`config.mk`:
```
export PLATFORM = asap7
export DESIGN_NAME = alsu_driver
export DESIGN_NICKNAME = d
export VERILOG_FILES = /design/src/rtl/alsu_drv_pkg.sv /design/src/rtl/alsu_drv_rsp_fifo.sv /design/src/rtl/alsu_driver.sv
export SDC_FILE = /design/constraint.sdc
export NUM_CORES = 1
export LEC_CHECK = 0
export ABC_CLOCK_PERIOD_IN_PS = 230
export BUFFER_PORTS_ARGS = -buffer_cell BUFx2_ASAP7_75t_R
export CORE_MARGIN = 1
export CORE_UTILIZATION = 40
export CORNER = BC
export DETAILED_ROUTE_END_ITERATION = 10
export PLACE_DENSITY = 0.64
export SETUP_SLACK_MARGIN = 2.0
export SLEW_MARGIN = 20
export SYNTH_ARGS = -nofsm -noshare
export SYNTH_HDL_FRONTEND = slang
export SYNTH_HIERARCHICAL = 1
export SYNTH_MINIMUM_KEEP_SIZE = 0
export SYNTH_SLANG_ARGS = --single-unit
```
`constraint.sdc`:
```
# times in ps, capacitances in fF
create_clock -name clk -period 230 [get_ports clk]
set_input_delay 69 -clock clk [delete_from_list [all_inputs] [get_ports clk]]
set_output_delay 69 -clock clk [all_outputs]
set_load 0.5 [all_outputs]
```
`src/rtl/alsu_drv_pkg.sv`:
```
// Shared types for the ALSU command driver: opcode encoding, command and
// response records, the idle (NOP) drive value and the invalid-command test.
package alsu_drv_pkg;

    typedef enum logic [2:0] {
        OP_AND    = 3'd0,
        OP_OR     = 3'd1,
        OP_ADD    = 3'd2,
        OP_MULT   = 3'd3,
        OP_SHIFT  = 3'd4,
        OP_ROTATE = 3'd5,
        OP_INV6   = 3'd6,
        OP_INV7   = 3'd7
    } opcode_e;

    typedef struct packed {
        opcode_e           opcode;
        logic signed [2:0] a;
        logic signed [2:0] b;
        logic              cin;
        logic              serial_in;
        logic              red_op_a;
        logic              red_op_b;
        logic              bypass_a;
        logic              bypass_b;
        logic              direction;
    } alsu_cmd_t;

    typedef struct packed {
        logic signed [5:0] out;
        logic [15:0]       leds;
        logic              invalid;
    } alsu_rsp_t;

    // Bypassing a zero A operand forces the ALSU result to 0 between commands.
    localparam alsu_cmd_t NOP_CMD = '{
        opcode: OP_AND, a: 3'sd0, b: 3'sd0, cin: 1'b0, serial_in: 1'b0,
        red_op_a: 1'b0, red_op_b: 1'b0, bypass_a: 1'b1, bypass_b: 1'b0,
        direction: 1'b0
    };

    function automatic logic cmd_invalid(input alsu_cmd_t c);
        return (c.opcode == OP_INV6) || (c.opcode == OP_INV7) ||
               ((c.red_op_a || c.red_op_b) && (c.opcode > OP_OR));
    endfunction

endpackage

```
`src/rtl/alsu_drv_rsp_fifo.sv`:
```
// Synchronous response FIFO; the head reads as zero while empty so the
// response fields stay quiet when nothing is valid.
module alsu_drv_rsp_fifo
    import alsu_drv_pkg::*;
#(
    parameter int DEPTH = 4
) (
    input  logic                   clk,
    input  logic                   rst,
    input  logic                   push,
    input  alsu_rsp_t              wr_data,
    input  logic                   pop,
    output alsu_rsp_t              rd_data,
    output logic [$clog2(DEPTH):0] count
);
    localparam int AW = $clog2(DEPTH);

    alsu_rsp_t         mem [DEPTH];
    logic [AW-1:0]     wr_ptr;
    logic [AW-1:0]     rd_ptr;

    always_ff @(posedge clk) begin
        if (push) mem[wr_ptr] <= wr_data;
    end

    always_ff @(posedge clk) begin
        if (rst) begin
            wr_ptr <= '0;
            rd_ptr <= '0;
            count  <= '0;
        end else begin
            if (push) wr_ptr <= wr_ptr + 1'b1;
            if (pop)  rd_ptr <= rd_ptr + 1'b1;
            case ({push, pop})
                2'b10:   count <= count + 1'b1;
                2'b01:   count <= count - 1'b1;
                default: count <= count;
            endcase
        end
    end

    assign rd_data = (count != '0) ? mem[rd_ptr] : '0;

endmodule

```
`src/rtl/alsu_driver.sv`:
```
// Command-side initiator for the ALSU with credit-based response tracking.
// Define ALSU_DRIVER_STATS_EN to add saturating command/invalid counters.
module alsu_driver
    import alsu_drv_pkg::*;
#(
    parameter int ALSU_LAT  = 2,
    parameter int RSP_DEPTH = 4
) (
    input  logic              clk,
    input  logic              rst,
    input  logic              cmd_valid,
    output logic              cmd_ready,
    input  logic [2:0]        cmd_opcode,
    input  logic signed [2:0] cmd_a,
    input  logic signed [2:0] cmd_b,
    input  logic              cmd_cin,
    input  logic              cmd_serial_in,
    input  logic              cmd_red_op_a,
    input  logic              cmd_red_op_b,
    input  logic              cmd_bypass_a,
    input  logic              cmd_bypass_b,
    input  logic              cmd_direction,
    output logic signed [2:0] A,
    output logic signed [2:0] B,
    output logic [2:0]        opcode,
    output logic              cin,
    output logic              serial_in,
    output logic              red_op_A,
    output logic              red_op_B,
    output logic              bypass_A,
    output logic              bypass_B,
    output logic              direction,
    input  logic signed [5:0] out,
    input  logic [15:0]       leds,
    output logic              rsp_valid,
    input  logic              rsp_ready,
    output logic signed [5:0] rsp_out,
    output logic [15:0]       rsp_leds,
    output logic              rsp_invalid
`ifdef ALSU_DRIVER_STATS_EN
    ,
    output logic [15:0]       stat_cmd_cnt,
    output logic [15:0]       stat_inv_cnt
`endif
);
    localparam int FCW = $clog2(RSP_DEPTH) + 1;
    localparam int CW  = $clog2(RSP_DEPTH + ALSU_LAT + 2);

    alsu_cmd_t       cmd;
    alsu_cmd_t       drv;
    logic            accept;
    logic            cmd_inv;
    logic [ALSU_LAT:0] vld_pipe;
    logic [ALSU_LAT:0] inv_pipe;
    logic [CW-1:0]   inflight;
    logic [FCW-1:0]  fifo_count;
    alsu_rsp_t       push_rsp;
    alsu_rsp_t       head;
    logic            pop;

    assign cmd = '{
        opcode: opcode_e'(cmd_opcode), a: cmd_a, b: cmd_b, cin: cmd_cin,
        serial_in: cmd_serial_in, red_op_a: cmd_red_op_a,
        red_op_b: cmd_red_op_b, bypass_a: cmd_bypass_a,
        bypass_b: cmd_bypass_b, direction: cmd_direction
    };
    assign cmd_inv = cmd_invalid(cmd);

    always_comb begin
        inflight = '0;
        for (int i = 0; i <= ALSU_LAT; i++) inflight = inflight + CW'(vld_pipe[i]);
    end

    // Every in-flight command already owns a FIFO slot, so a push never overflows.
    assign cmd_ready = !rst &&
        ((CW+1)'(inflight) + (CW+1)'(fifo_count) < (CW+1)'(RSP_DEPTH));
    assign accept = cmd_valid && cmd_ready;

    always_ff @(posedge clk) begin
        if (rst || !accept) drv <= NOP_CMD;
        else                drv <= cmd;
    end

    always_ff @(posedge clk) begin
        if (rst) begin
            vld_pipe <= '0;
            inv_pipe <= '0;
        end else begin
            vld_pipe <= {vld_pipe[ALSU_LAT-1:0], accept};
            inv_pipe <= {inv_pipe[ALSU_LAT-1:0], accept && cmd_inv};
        end
    end

    assign push_rsp = '{out: out, leds: leds, invalid: inv_pipe[ALSU_LAT]};
    assign pop      = rsp_valid && rsp_ready;

    alsu_drv_rsp_fifo #(.DEPTH(RSP_DEPTH)) u_fifo (
        .clk     (clk),
        .rst     (rst),
        .push    (vld_pipe[ALSU_LAT]),
        .wr_data (push_rsp),
        .pop     (pop),
        .rd_data (head),
        .count   (fifo_count)
    );

    assign rsp_valid   = (fifo_count != '0);
    assign rsp_out     = head.out;
    assign rsp_leds    = head.leds;
    assign rsp_invalid = head.invalid;

    assign A         = drv.a;
    assign B         = drv.b;
    assign opcode    = drv.opcode;
    assign cin       = drv.cin;
    assign serial_in = drv.serial_in;
    assign red_op_A  = drv.red_op_a;
    assign red_op_B  = drv.red_op_b;
    assign bypass_A  = drv.bypass_a;
    assign bypass_B  = drv.bypass_b;
    assign direction = drv.direction;

`ifdef ALSU_DRIVER_STATS_EN
    always_ff @(posedge clk) begin
        if (rst) begin
            stat_cmd_cnt <= '0;
            stat_inv_cnt <= '0;
        end else if (accept) begin
            if (stat_cmd_cnt != 16'hFFFF) stat_cmd_cnt <= stat_cmd_cnt + 16'd1;
            if (cmd_inv && stat_inv_cnt != 16'hFFFF) stat_inv_cnt <= stat_inv_cnt + 16'd1;
        end
    end
`endif

endmodule

```
* Word level (Yosys, flattened, before mapping) *
Memories as Yosys holds them, arrays and structs flattened. A register that Yosys moved wholly into a read port is not among the register bits.
Index checks and enable logic that the tools add are counted.

storage, ports and cells
  register bits after elaboration = 29
  input port bits = 42
  output and inout port bits = 41
  word-level logic and storage cells = 48
  memories = 1
  bits in writable memories = 92

memory list
  memory      words  bits a word  rd ports  clocked after memory_dff  wr ports  line                     source
  u_fifo.mem  4      23           1         1                         1         alsu_drv_rsp_fifo.sv:18  alsu_rsp_t mem [DEPTH];

operators by class
  eq/ne operators = 4
  muxes and demuxes = 6
  reduce and logical (&&, ||, !) cells = 13
  $lt $le $gt $ge = 2
  $add $sub $neg = 7

operators by type and width
  cell                                                        count
  2-to-1 mux 23 bit                                           1
  equality test 3 bit, second input constant                  2
  case mux 3 bit (2 select lines)                             1
  logical AND 1 bit                                           5
  adder 2 x 1 -> 2 bit, second input constant                 2
  adder 3 x 3 -> 4 bit                                        1
  logical OR 1 bit                                            4
  less-than comparator 4 x 3 -> 1 bit, second input constant  1
  2-to-1 mux 2 bit                                            2
  adder 2 x 1 -> 3 bit                                        1
  adder 3 x 1 -> 3 bit, second input constant                 1
  > comparator 3 x 1 -> 1 bit, second input constant          1
  nonzero test 3 bit                                          1
  subtractor 3 x 1 -> 3 bit, second input constant            1
  adder 1 x 1 -> 2 bit                                        1
  equality test 2 x 1 -> 1 bit, second input constant         1
  equality test 2 bit, second input constant                  1
  zero test 1 bit                                             2
  2-to-1 mux 1 bit                                            2
  nonzero test 2 bit                                          1

* Logic depth before layout (Yosys ltp) *
Gate-level depths: netlist of the first run.

  depth after elaboration = 8
  gate-level depth with buffers = 7
  mapped depth without buffers = 7

* Hierarchy *
The synthesis of the first run kept the hierarchy.

by module, submodules not included
  module             seq. area each (sq um)  cells each  instances  area an instance (sq um)
  alsu_drv_rsp_fifo  29.452                  523         1          68.686
  alsu_driver        6.415                   79          1          11.358

* Least setup slack after synthesis of the first run *
OpenSTA, ideal clock, no wires.

  path type = register to output
  from = register u_fifo.count[0]
  to = output cmd_ready
  data required time = 161.0 ps
  data arrival time = 172.8 ps
  stages on the path, launching flop included = 7
  setup slack = -11.8 ps
  buffers on the path = 1
  cells stage by stage = DFFHQNx1 INVx1 FAx1 OR2x2 MAJx3 BUFx12f AND2x2

on the way
  longest elaborated chain between the ends = 3

RTL lines
  item                                 line                     source
  start: declaration                   alsu_drv_rsp_fifo.sv:14  output logic [$clog2(DEPTH):0] count
  start signal: assignment             alsu_drv_rsp_fifo.sv:35  2'b10: count <= count + 1'b1;
  start signal: assignment             alsu_drv_rsp_fifo.sv:36  2'b01: count <= count - 1'b1;
  start signal: assignment             alsu_drv_rsp_fifo.sv:37  default: count <= count;
  adder 3 x 3 -> 4 bit                 alsu_driver.sv:76        ((CW+1)'(inflight) + (CW+1)'(fifo_count) < (CW+1)'(RSP_DEPTH));
  less-than comparator 4 x 3 -> 1 bit  alsu_driver.sv:76
  logical AND 1 bit                    alsu_driver.sv:75        assign cmd_ready = !rst &&
  end: declaration                     alsu_driver.sv:12        output logic cmd_ready,

No other way between the ends.

* Worst setup path after layout of the first run *
Same ends and word-level chain as after synthesis.

==> impl_metrics.toml, run 1 <==
[outcome]
outcome = "finished, violations left"
violations = "setup timing"

[setup_path]
crit_type = "reg2out"
reg2regPathDepth = 8
cp-start-kind = "flop"
rr_endpoint = "u_fifo/count[1]"
endpoint = "cmd_ready"
critPathCaptureType = "primary output"
arrival_ps = 215
crit_fanout = 2
ff2ff_setup_slack_ps = 27
required_ps = 161
regToRegStartpoint = "u_fifo/count[0]"
crit_start = "u_fifo/count[0]"

[sta]
rsz0062_at_grt = "yes"
slew_headroom_pct = 71.5
worst_pin_slew_ps = 91.1
setup-violations-final = 25
finalMaxSlewViolations = 0
hold_violations = 0
finClkSkew_ps = 4.60
clock.fmax_mhz = 3520
period_share_pct = 124
whs_ps = 16.0
layout_min_cycle_time_ps = 284
setup_ws_ps = -54.2

[drt]
postRouteAntennaNets = 0
firstDrtPassIters = 4
vias = 5013
drc_errors = 0
totalWireLength_um = 1420
drt_iter0_drc = 98
post_drt_via_cell_ratio = 6.25
post_drt_wl_per_cell_um = 1.78

[placement]
dp_slack_ps = 8.80
place.gp.congestion = 0.557
dpl.hpwl_um = 922
port_buffers = 82

[synth]
synth_area_leaders = "DFFHQNx1 (45%), NOR2x1 (10%), OA211x2 (6.7%)"
synth_xor_area_share_pct = 0.801
synth_nets = 645
ys_types = 31
synth_compound_area_share_pct = 21.3
synth-seq-cells = 123
netlist_area_um2 = 80.0
syn_area_per_cell_um2 = 0.133
synthSimpleGateAreaFrac_pct = 21.3
synthAdderAreaFrac_pct = 0.601
yosysTopAreaCellShare_pct = 44.8
ys_seq_area_share_pct = 44.8
yosys_warnings = 33
yosys.area.top_type = "DFFHQNx1"
synth_comb_area_leader = "simple AND/OR/NAND/NOR gates"
syn_inst = 602

[power]
peakVddDrop_uv = 9150
p_int_mw = 2.37
leakagePower_nw = 61.9
switchingPower_mw = 0.863
power_density_mw_per_mm2 = 35100
clockPowerShare_pct = 30.7
seqPwrFrac_pct = 36.0
combPwrFrac_pct = 33.3
p_sw_share_pct = 26.7

[cells_and_area]
final_nets = 729
utilization_pct = 46.6
antennaDiodeCount = 0
area_delta_synth_final_pct = 15.2
mostFrequentLayoutCell = "DFFHQNx1"
most-common-layout-cells = "DFFHQNx1 (122), NOR2x1 (95), BUFx2 (84), INVx1 (76), AO21x2 (51)"
drive_gt1_share_pct = 42.3

[job]
max-cap-violations = 0

[grt]
grt_max_degree = 48
grtUsageTotal_pct = 6.83
grt_overflow = 0
grt_pass1_wl_um = 2300
grt_pass1_vias = 4955

[clocking]
cts.path.max_buffers = 2
clock-root-buffer = "BUFx4"
clkLatencyLatePin_ps = 62
ctsHoldBuffers = 0
clk_pin_slew_ps = 11
cts_tree = "built"
cts.sinks = 123
htreeDepth = 4
cts_buffers = 17

[floorplan]
ios = 83
die_y_um = 16.1
die_width_um = 16.1
rows = 52
die_area_um2 = 261
initial_core_util_pct = 40.5
coreArea_um2 = 198

[hold_path]
min_path_type = "in2reg"
-- cells in the mapped netlist (all sizes together) --
cell,instances
AND3,23
XNOR2,4
AND4,1
FA,1
NOR3,1
OR4,3
OAI21,1
AND2,9
NOR2,96
NAND2,47
NAND3,1
DFFHQN,123
BUF,40
INV,79
OR3,4
OA211,46
AO21,92
MAJ,2
OA21,27
OR2,2
-- layer usage --
metal | global-route usage (%) | up-vias | wire length (um)
M1 | - | 2114 | -
M3 | 13.3 | 213 | 679
M2 | 14.4 | 2636 | 571
M4 | 3.59 | 50 | 130
M7 | 0 | - | 0
M5 | 2.17 | 0 | 42
M6 | 0 | 0 | 0
-- kinds of logic (layout without fill, tap and decap cells) --
group                    count (synthesis)  in the layout
adder cells (fa/ha/maj)                  3              3
XOR/XNOR                                 4              4
AO/OA/AOI/OAI                          166            166
AND/OR/NAND/NOR                        187            187
flip-flops                             123            123
buffers and inverters                  119            215
-- through the flow --
step	total power, mW	cell area, um2	cells	TNS (ps)
4_1_cts	3.25	92.0	801	-1225
2_1_floorplan	1.96	80.1	602	-4.56
6_report	3.23	92.2	802	-1236
5_1_grt	3.33	92.2	802	-1420
3_3_place_gp	2.17	85.5	765	0
3_5_place_dp	2.18	85.5	765	0
-- state kept, by name, indices dropped and copies added (netlist names), named ones only --
name,flops
bypass_B,1
serial_in,1
u_fifo/wr_ptr,2
red_op_B,1
cin,1
u_fifo/mem,92
opcode,3
inv_pipe,3
bypass_A,1
B,3
A,3
vld_pipe,3
direction,1
red_op_A,1
u_fifo/rd_ptr,2
u_fifo/count,3
-- cell type report --
cell class              count  area, um2
repair buffers            105       8.79
well taps                 104       3.03
inverters                  79       3.50
clock buffers              29       5.54
multi-input cells         360       35.3
flip-flops and latches    123       35.9
clock inverters             2      0.146
fillers                   975        106
-- critical path, cell delays in order (launching register included) --
cell and delay [ps]:
DFFHQNx1 41, INVx2 12, FAx1 31, OR2x2 20
MAJx3 23, AND2x4 14, BUFx6f 11
-- worst min-delay path by stage --
stage,to,depth (start not counted),from
global route,cin,2,cmd_cin
floorplan,inv_pipe[1],1,inv_pipe[0]
detailed placement,inv_pipe[2],1,inv_pipe[1]
finish,cin,2,cmd_cin
global placement,inv_pipe[1],1,inv_pipe[0]
CTS,cin,2,cmd_cin
-- power groups by stage --
stage	Combinational, mW	Sequential, mW	Clock [mW]
2_1_floorplan	0.780	1.18	0
3_3_place_gp	0.983	1.19	0
5_1_grt	1.13	1.17	1.03
6_report	1.08	1.17	0.991
4_1_cts	1.08	1.17	1.00
3_5_place_dp	0.990	1.19	0
-- repair_timing --
item	in CTS	in global routing
setup buffers	2	1
hold endpoints to repair	0	0
resized for setup	16	2
endpoints found under the setup margin	25	25
cloned	3	0
pin swaps	2	2
Power figures use the tool's default switching activity.
==> run 2: changes to the inputs <==
Settings changed: CORE_UTILIZATION 40 to 52, PLACE_DENSITY 0.64 to 0.78.
==> impl_metrics.toml, run 2 (same netlist as run 1, synthesis figures left out) <==
[sta]
hold_violations = 0
layout_min_cycle_time_ps = 286
rsz0062_at_grt = "yes"
finalSetupTns_ps = -1169
setup-violations-final = 25
period_share_pct = 124
worst_pin_slew_ps = 122
slew_headroom_pct = 62.0
clock.fmax_mhz = 3500
finClkSkew_ps = 3.65
finalMaxSlewViolations = 0
setup_ws_ps = -56.0
whs_ps = 16.7

[clocking]
htreeDepth = 4
cts.path.max_buffers = 2
clkLatencyLatePin_ps = 61
cts_tree = "built"
cts.sinks = 123
cts_buffers = 17
clock-root-buffer = "BUFx4"
clk_pin_slew_ps = 11

[setup_path]
ff2ff_setup_slack_ps = 28
crit_type = "reg2out"
critPathCaptureType = "primary output"
required_ps = 161
rr_endpoint = "u_fifo/count[1]"
slowest_stage = "DFFHQNx2"
max_stage_delay_ps = 46
arrival_ps = 217
reg2regPathDepth = 8
path_cells = "BUFx10 > NAND2x1 > OA211x2 > OA21x2 > BUFx2"
cp-start-kind = "flop"
regToRegStartpoint = "u_fifo/count[0]"
crit_fanout = 40

[outcome]
violations = "setup timing"
outcome = "finished, violations left"

[job]
max-cap-violations = 0

[power]
switchingPower_mw = 0.881
clockPowerShare_pct = 34.2
peakVddDrop_uv = 10600
power_density_mw_per_mm2 = 35700
combPwrFrac_pct = 30.9
leakagePower_nw = 65.1
p_sw_share_pct = 26.4
total_power_mw = 3.34
p_int_mw = 2.46
seqPwrFrac_pct = 34.9

[drt]
route.m3.wl_um = 645
postRouteAntennaNets = 0
post_drt_wl_per_cell_um = 1.75
drt_iter0_drc = 115
totalWireLength_um = 1380
wl_m4_um = 155
drc_errors = 0
firstDrtPassIters = 4
post_drt_via_cell_ratio = 6.52
vias = 5163
wirelength_m2_um = 538

[placement]
dp.cells = 750
port_buffers = 82
dpl.hpwl_um = 881
dp_slack_ps = 8.24
postPlaceCellArea_um2 = 85.0
place.gp.congestion = 0.556

[hold_path]
whs_path_depth = 2
min_from = "cmd_serial_in"
min_path_type = "in2reg"
hold_end = "serial_in"

[grt]
use_m4_pct = 4.91
grt_max_degree = 48
grt_pass1_wl_um = 2180
grtUsageTotal_pct = 8.15
use_m3_pct = 15.3
m2_usage_pct = 16.9
grt_pass1_vias = 4846
busiest_layer = "M2"
grt_overflow = 0

[floorplan]
rows = 45
coreArea_um2 = 150
die_width_um = 14.4
ios = 83
initial_core_util_pct = 53.3
die_area_um2 = 208
die_y_um = 14.4

[cells_and_area]
area_delta_synth_final_pct = 16.9
mostFrequentLayoutCell = "DFFHQNx1"
utilization_pct = 62.3
drive_gt1_share_pct = 42.6
final_cell_area_um2 = 93.6
most-common-layout-cells = "DFFHQNx1 (122), NOR2x1 (95), BUFx2 (79), INVx1 (76), AO21x2 (51)"
final_cells = 792
final_nets = 732
antennaDiodeCount = 0
largest_register_ffs = 92
top_register = "u_fifo/mem"
run 2: critical path: cells and delay by family (launching register included):
family	cells	cell delay (ps)
buf+inv	2	36
flops	1	46
simple gates	1	16
compound gates	2	38
run 2: worst max-delay path by stage:
stage,to,slack [ps],cells after the start
4_1_cts,cmd_ready,-53,6
3_3_place_gp,cmd_ready,8,6
2_1_floorplan,cmd_ready,-5,6
6_report,rsp_leds[10],-56,5
3_5_place_dp,cmd_ready,8,6
5_1_grt,cmd_ready,-61,6
run 2: layout make-up:
class | instances | area [um2]
clock buffer | 25 | 6.05
clock inverter | 7 | 0.642
fill | 699 | 56.7
inverter | 79 | 3.50
multi-input combinational | 360 | 35.4
sequential | 123 | 35.9
tap | 90 | 2.62
timing repair buffer | 108 | 9.49
run 2: layer usage:
metal | up-vias | part of all wire, %
M5 | 0 | 3.2
M3 | 268 | 47
M6 | 0 | 0
M1 | 2121 | -
M4 | 51 | 11
M2 | 2723 | 39
M7 | - | 0
run 2: power by group through the flow:
stage	combinational, mW	clock (mW)	sequential, mW
floorplan	0.780	0	1.18
global placement	0.972	0	1.19
detailed placement	0.981	0	1.19
CTS	0.998	1.15	1.17
global route	1.08	1.18	1.17
finish	1.03	1.14	1.16
run 2: repair_timing:
action	4_1_cts	5_1_grt
setup buffers	2	4
pin swaps	2	9
cloned	0	4
resized for setup	6	16
endpoints found under the hold margin	0	0
hold buffers	0	0
endpoints found under the setup margin	25	25
==> run 3: changes to the inputs <==
Settings changed: GPL_TIMING_DRIVEN set to 0.
==> impl_metrics.toml, run 3 (same netlist as run 1, synthesis figures left out) <==
[outcome]
outcome = "finished, violations left"
violations = "setup timing"

[hold_path]
min_path_type = "in2reg"

[clocking]
cts_tree = "built"
ctsHoldBuffers = 0
clkLatencyLatePin_ps = 61
htreeDepth = 4
clock-root-buffer = "BUFx4"
clk_pin_slew_ps = 11
cts_buffers = 17
cts.path.max_buffers = 2
cts.sinks = 123

[cells_and_area]
top_register = "u_fifo/mem"
largest_register_ffs = 92
utilization_pct = 64.9
area_delta_synth_final_pct = 21.9
antennaDiodeCount = 0
drive_gt1_share_pct = 44.8
most-common-layout-cells = "DFFHQNx1 (122), NOR2x1 (95), INVx1 (75), BUFx2 (67), AO21x2 (51)"
final_nets = 760
fill_cells = 751
mostFrequentLayoutCell = "DFFHQNx1"
final_cell_area_um2 = 97.6

[setup_path]
cp-start-kind = "flop"
critPathBufInv = 2
arrival_ps = 215
crit_type = "reg2out"
crit_fanout = 3
slowest_stage = "DFFHQNx1"
critPathCaptureType = "primary output"
max_stage_delay_ps = 41
path_cells = "INVx2 > FAx1 > OR2x2 > MAJx3 > AND2x4 > BUFx3"
cp_top_family = "adder cells"
required_ps = 161

[floorplan]
rows = 45
die_y_um = 14.4
ios = 83
die_area_um2 = 208
die_width_um = 14.4
initial_core_util_pct = 53.3
coreArea_um2 = 150

[drt]
route.m3.wl_um = 754
post_drt_via_cell_ratio = 6.66
firstDrtPassIters = 3
wl_m4_um = 172
totalWireLength_um = 1580
vias = 5461
postRouteAntennaNets = 0
drc_errors = 0
wirelength_m2_um = 607
post_drt_wl_per_cell_um = 1.92
drt_iter0_drc = 108

[grt]
grt_overflow = 0
grt_pass1_wl_um = 2520
grt_pass1_vias = 5323
grt_max_degree = 17
grtUsageTotal_pct = 9.57

[sta]
finClkSkew_ps = 3.37
worst_pin_slew_ps = 46.7
layout_min_cycle_time_ps = 284
finalMaxSlewViolations = 0
rsz0062_at_grt = "yes"
hold_violations = 0
clock.fmax_mhz = 3520
slew_headroom_pct = 85.4
setup_ws_ps = -53.8
period_share_pct = 123
whs_ps = 16.5
setup-violations-final = 25

[power]
power_density_mw_per_mm2 = 33800
leakagePower_nw = 72.2
peakVddDrop_uv = 10400
total_power_mw = 3.29

[placement]
postPlaceCellArea_um2 = 88.7
port_buffers = 82
place.gp.congestion = 0.578
dpl.hpwl_um = 1070

[job]
max-cap-violations = 0
run 3: cell count changes in the layout (fill, tap and decap cells not counted), moves of 2 or more:
cell	change
INVx5	-3
BUFx12	-2
NAND2x2	-2
BUFx12f	+13
BUFx2	-12
NAND2x1	+2
BUFx4f	+5
INVx3	+4
BUFx3	+27
run 3: power by group:
group	leakage (nW)	internal [mW]	total [mW]	switching, mW
combinational	46.7	0.677	1.10	0.426
clock	5.55	0.677	1.03	0.349
sequential	19.9	1.06	1.17	0.110
total	72.2	2.41	3.29	0.885
run 3: worst paths after layout:
| check | startpoint | to | slack, ps | depth (start not counted) |
|---|---|---|---|---|
| max | u_fifo/count[0] | cmd_ready | -54 | 6 |
| min | cmd_b[2] | B[2] | 17 | 2 |
| max reg2reg | u_fifo/count[0] | red_op_B | 21 | 8 |
| min reg2reg | inv_pipe[0] | inv_pipe[1] | 31 | 1 |
run 3: timing repair:
item / 4_1_cts / 5_1_grt
endpoints found under the setup margin: 25 / 25
pin swaps: 10 / 6
resized for setup: 53 / 8
hold endpoints to repair: 0 / 0
cloned: 6 / 0
setup buffers: 8 / 1
run 3: metal layers:
| layer | up-vias | global-route usage (%) | part of all wire, % |
|---|---|---|---|
| M3 | 335 | 18.7 | 48 |
| M7 | - | 0 | 0 |
| M2 | 2898 | 20.6 | 38 |
| M6 | 0 | 0 | 0 |
| M1 | 2177 | - | - |
| M5 | 0 | 2.92 | 2.7 |
| M4 | 51 | 4.53 | 11 |
run 3: per-stage QoR:
step	instances	TNS (ps)	setup WS [ps]
final	820	-1160	-53.8
after detailed placement	774	-25.7	-25.7
after floorplan	602	-4.56	-4.56
after CTS	819	-1197	-60.6
after global placement	774	-23.7	-23.7
after global routing	820	-1343	-62.4
run 3: area by class of cell:
class	instances	area, um2	area share, %
plain buffers	39	6.09	6.25
clock buffers	25	5.41	5.54
clock inverters	7	0.510	0.523
inverters	79	3.51	3.60
multi-input cells	360	35.3	36.1
flip-flops and latches	123	35.9	36.8
well taps	90	2.62	2.69
repair buffers	97	8.27	8.47
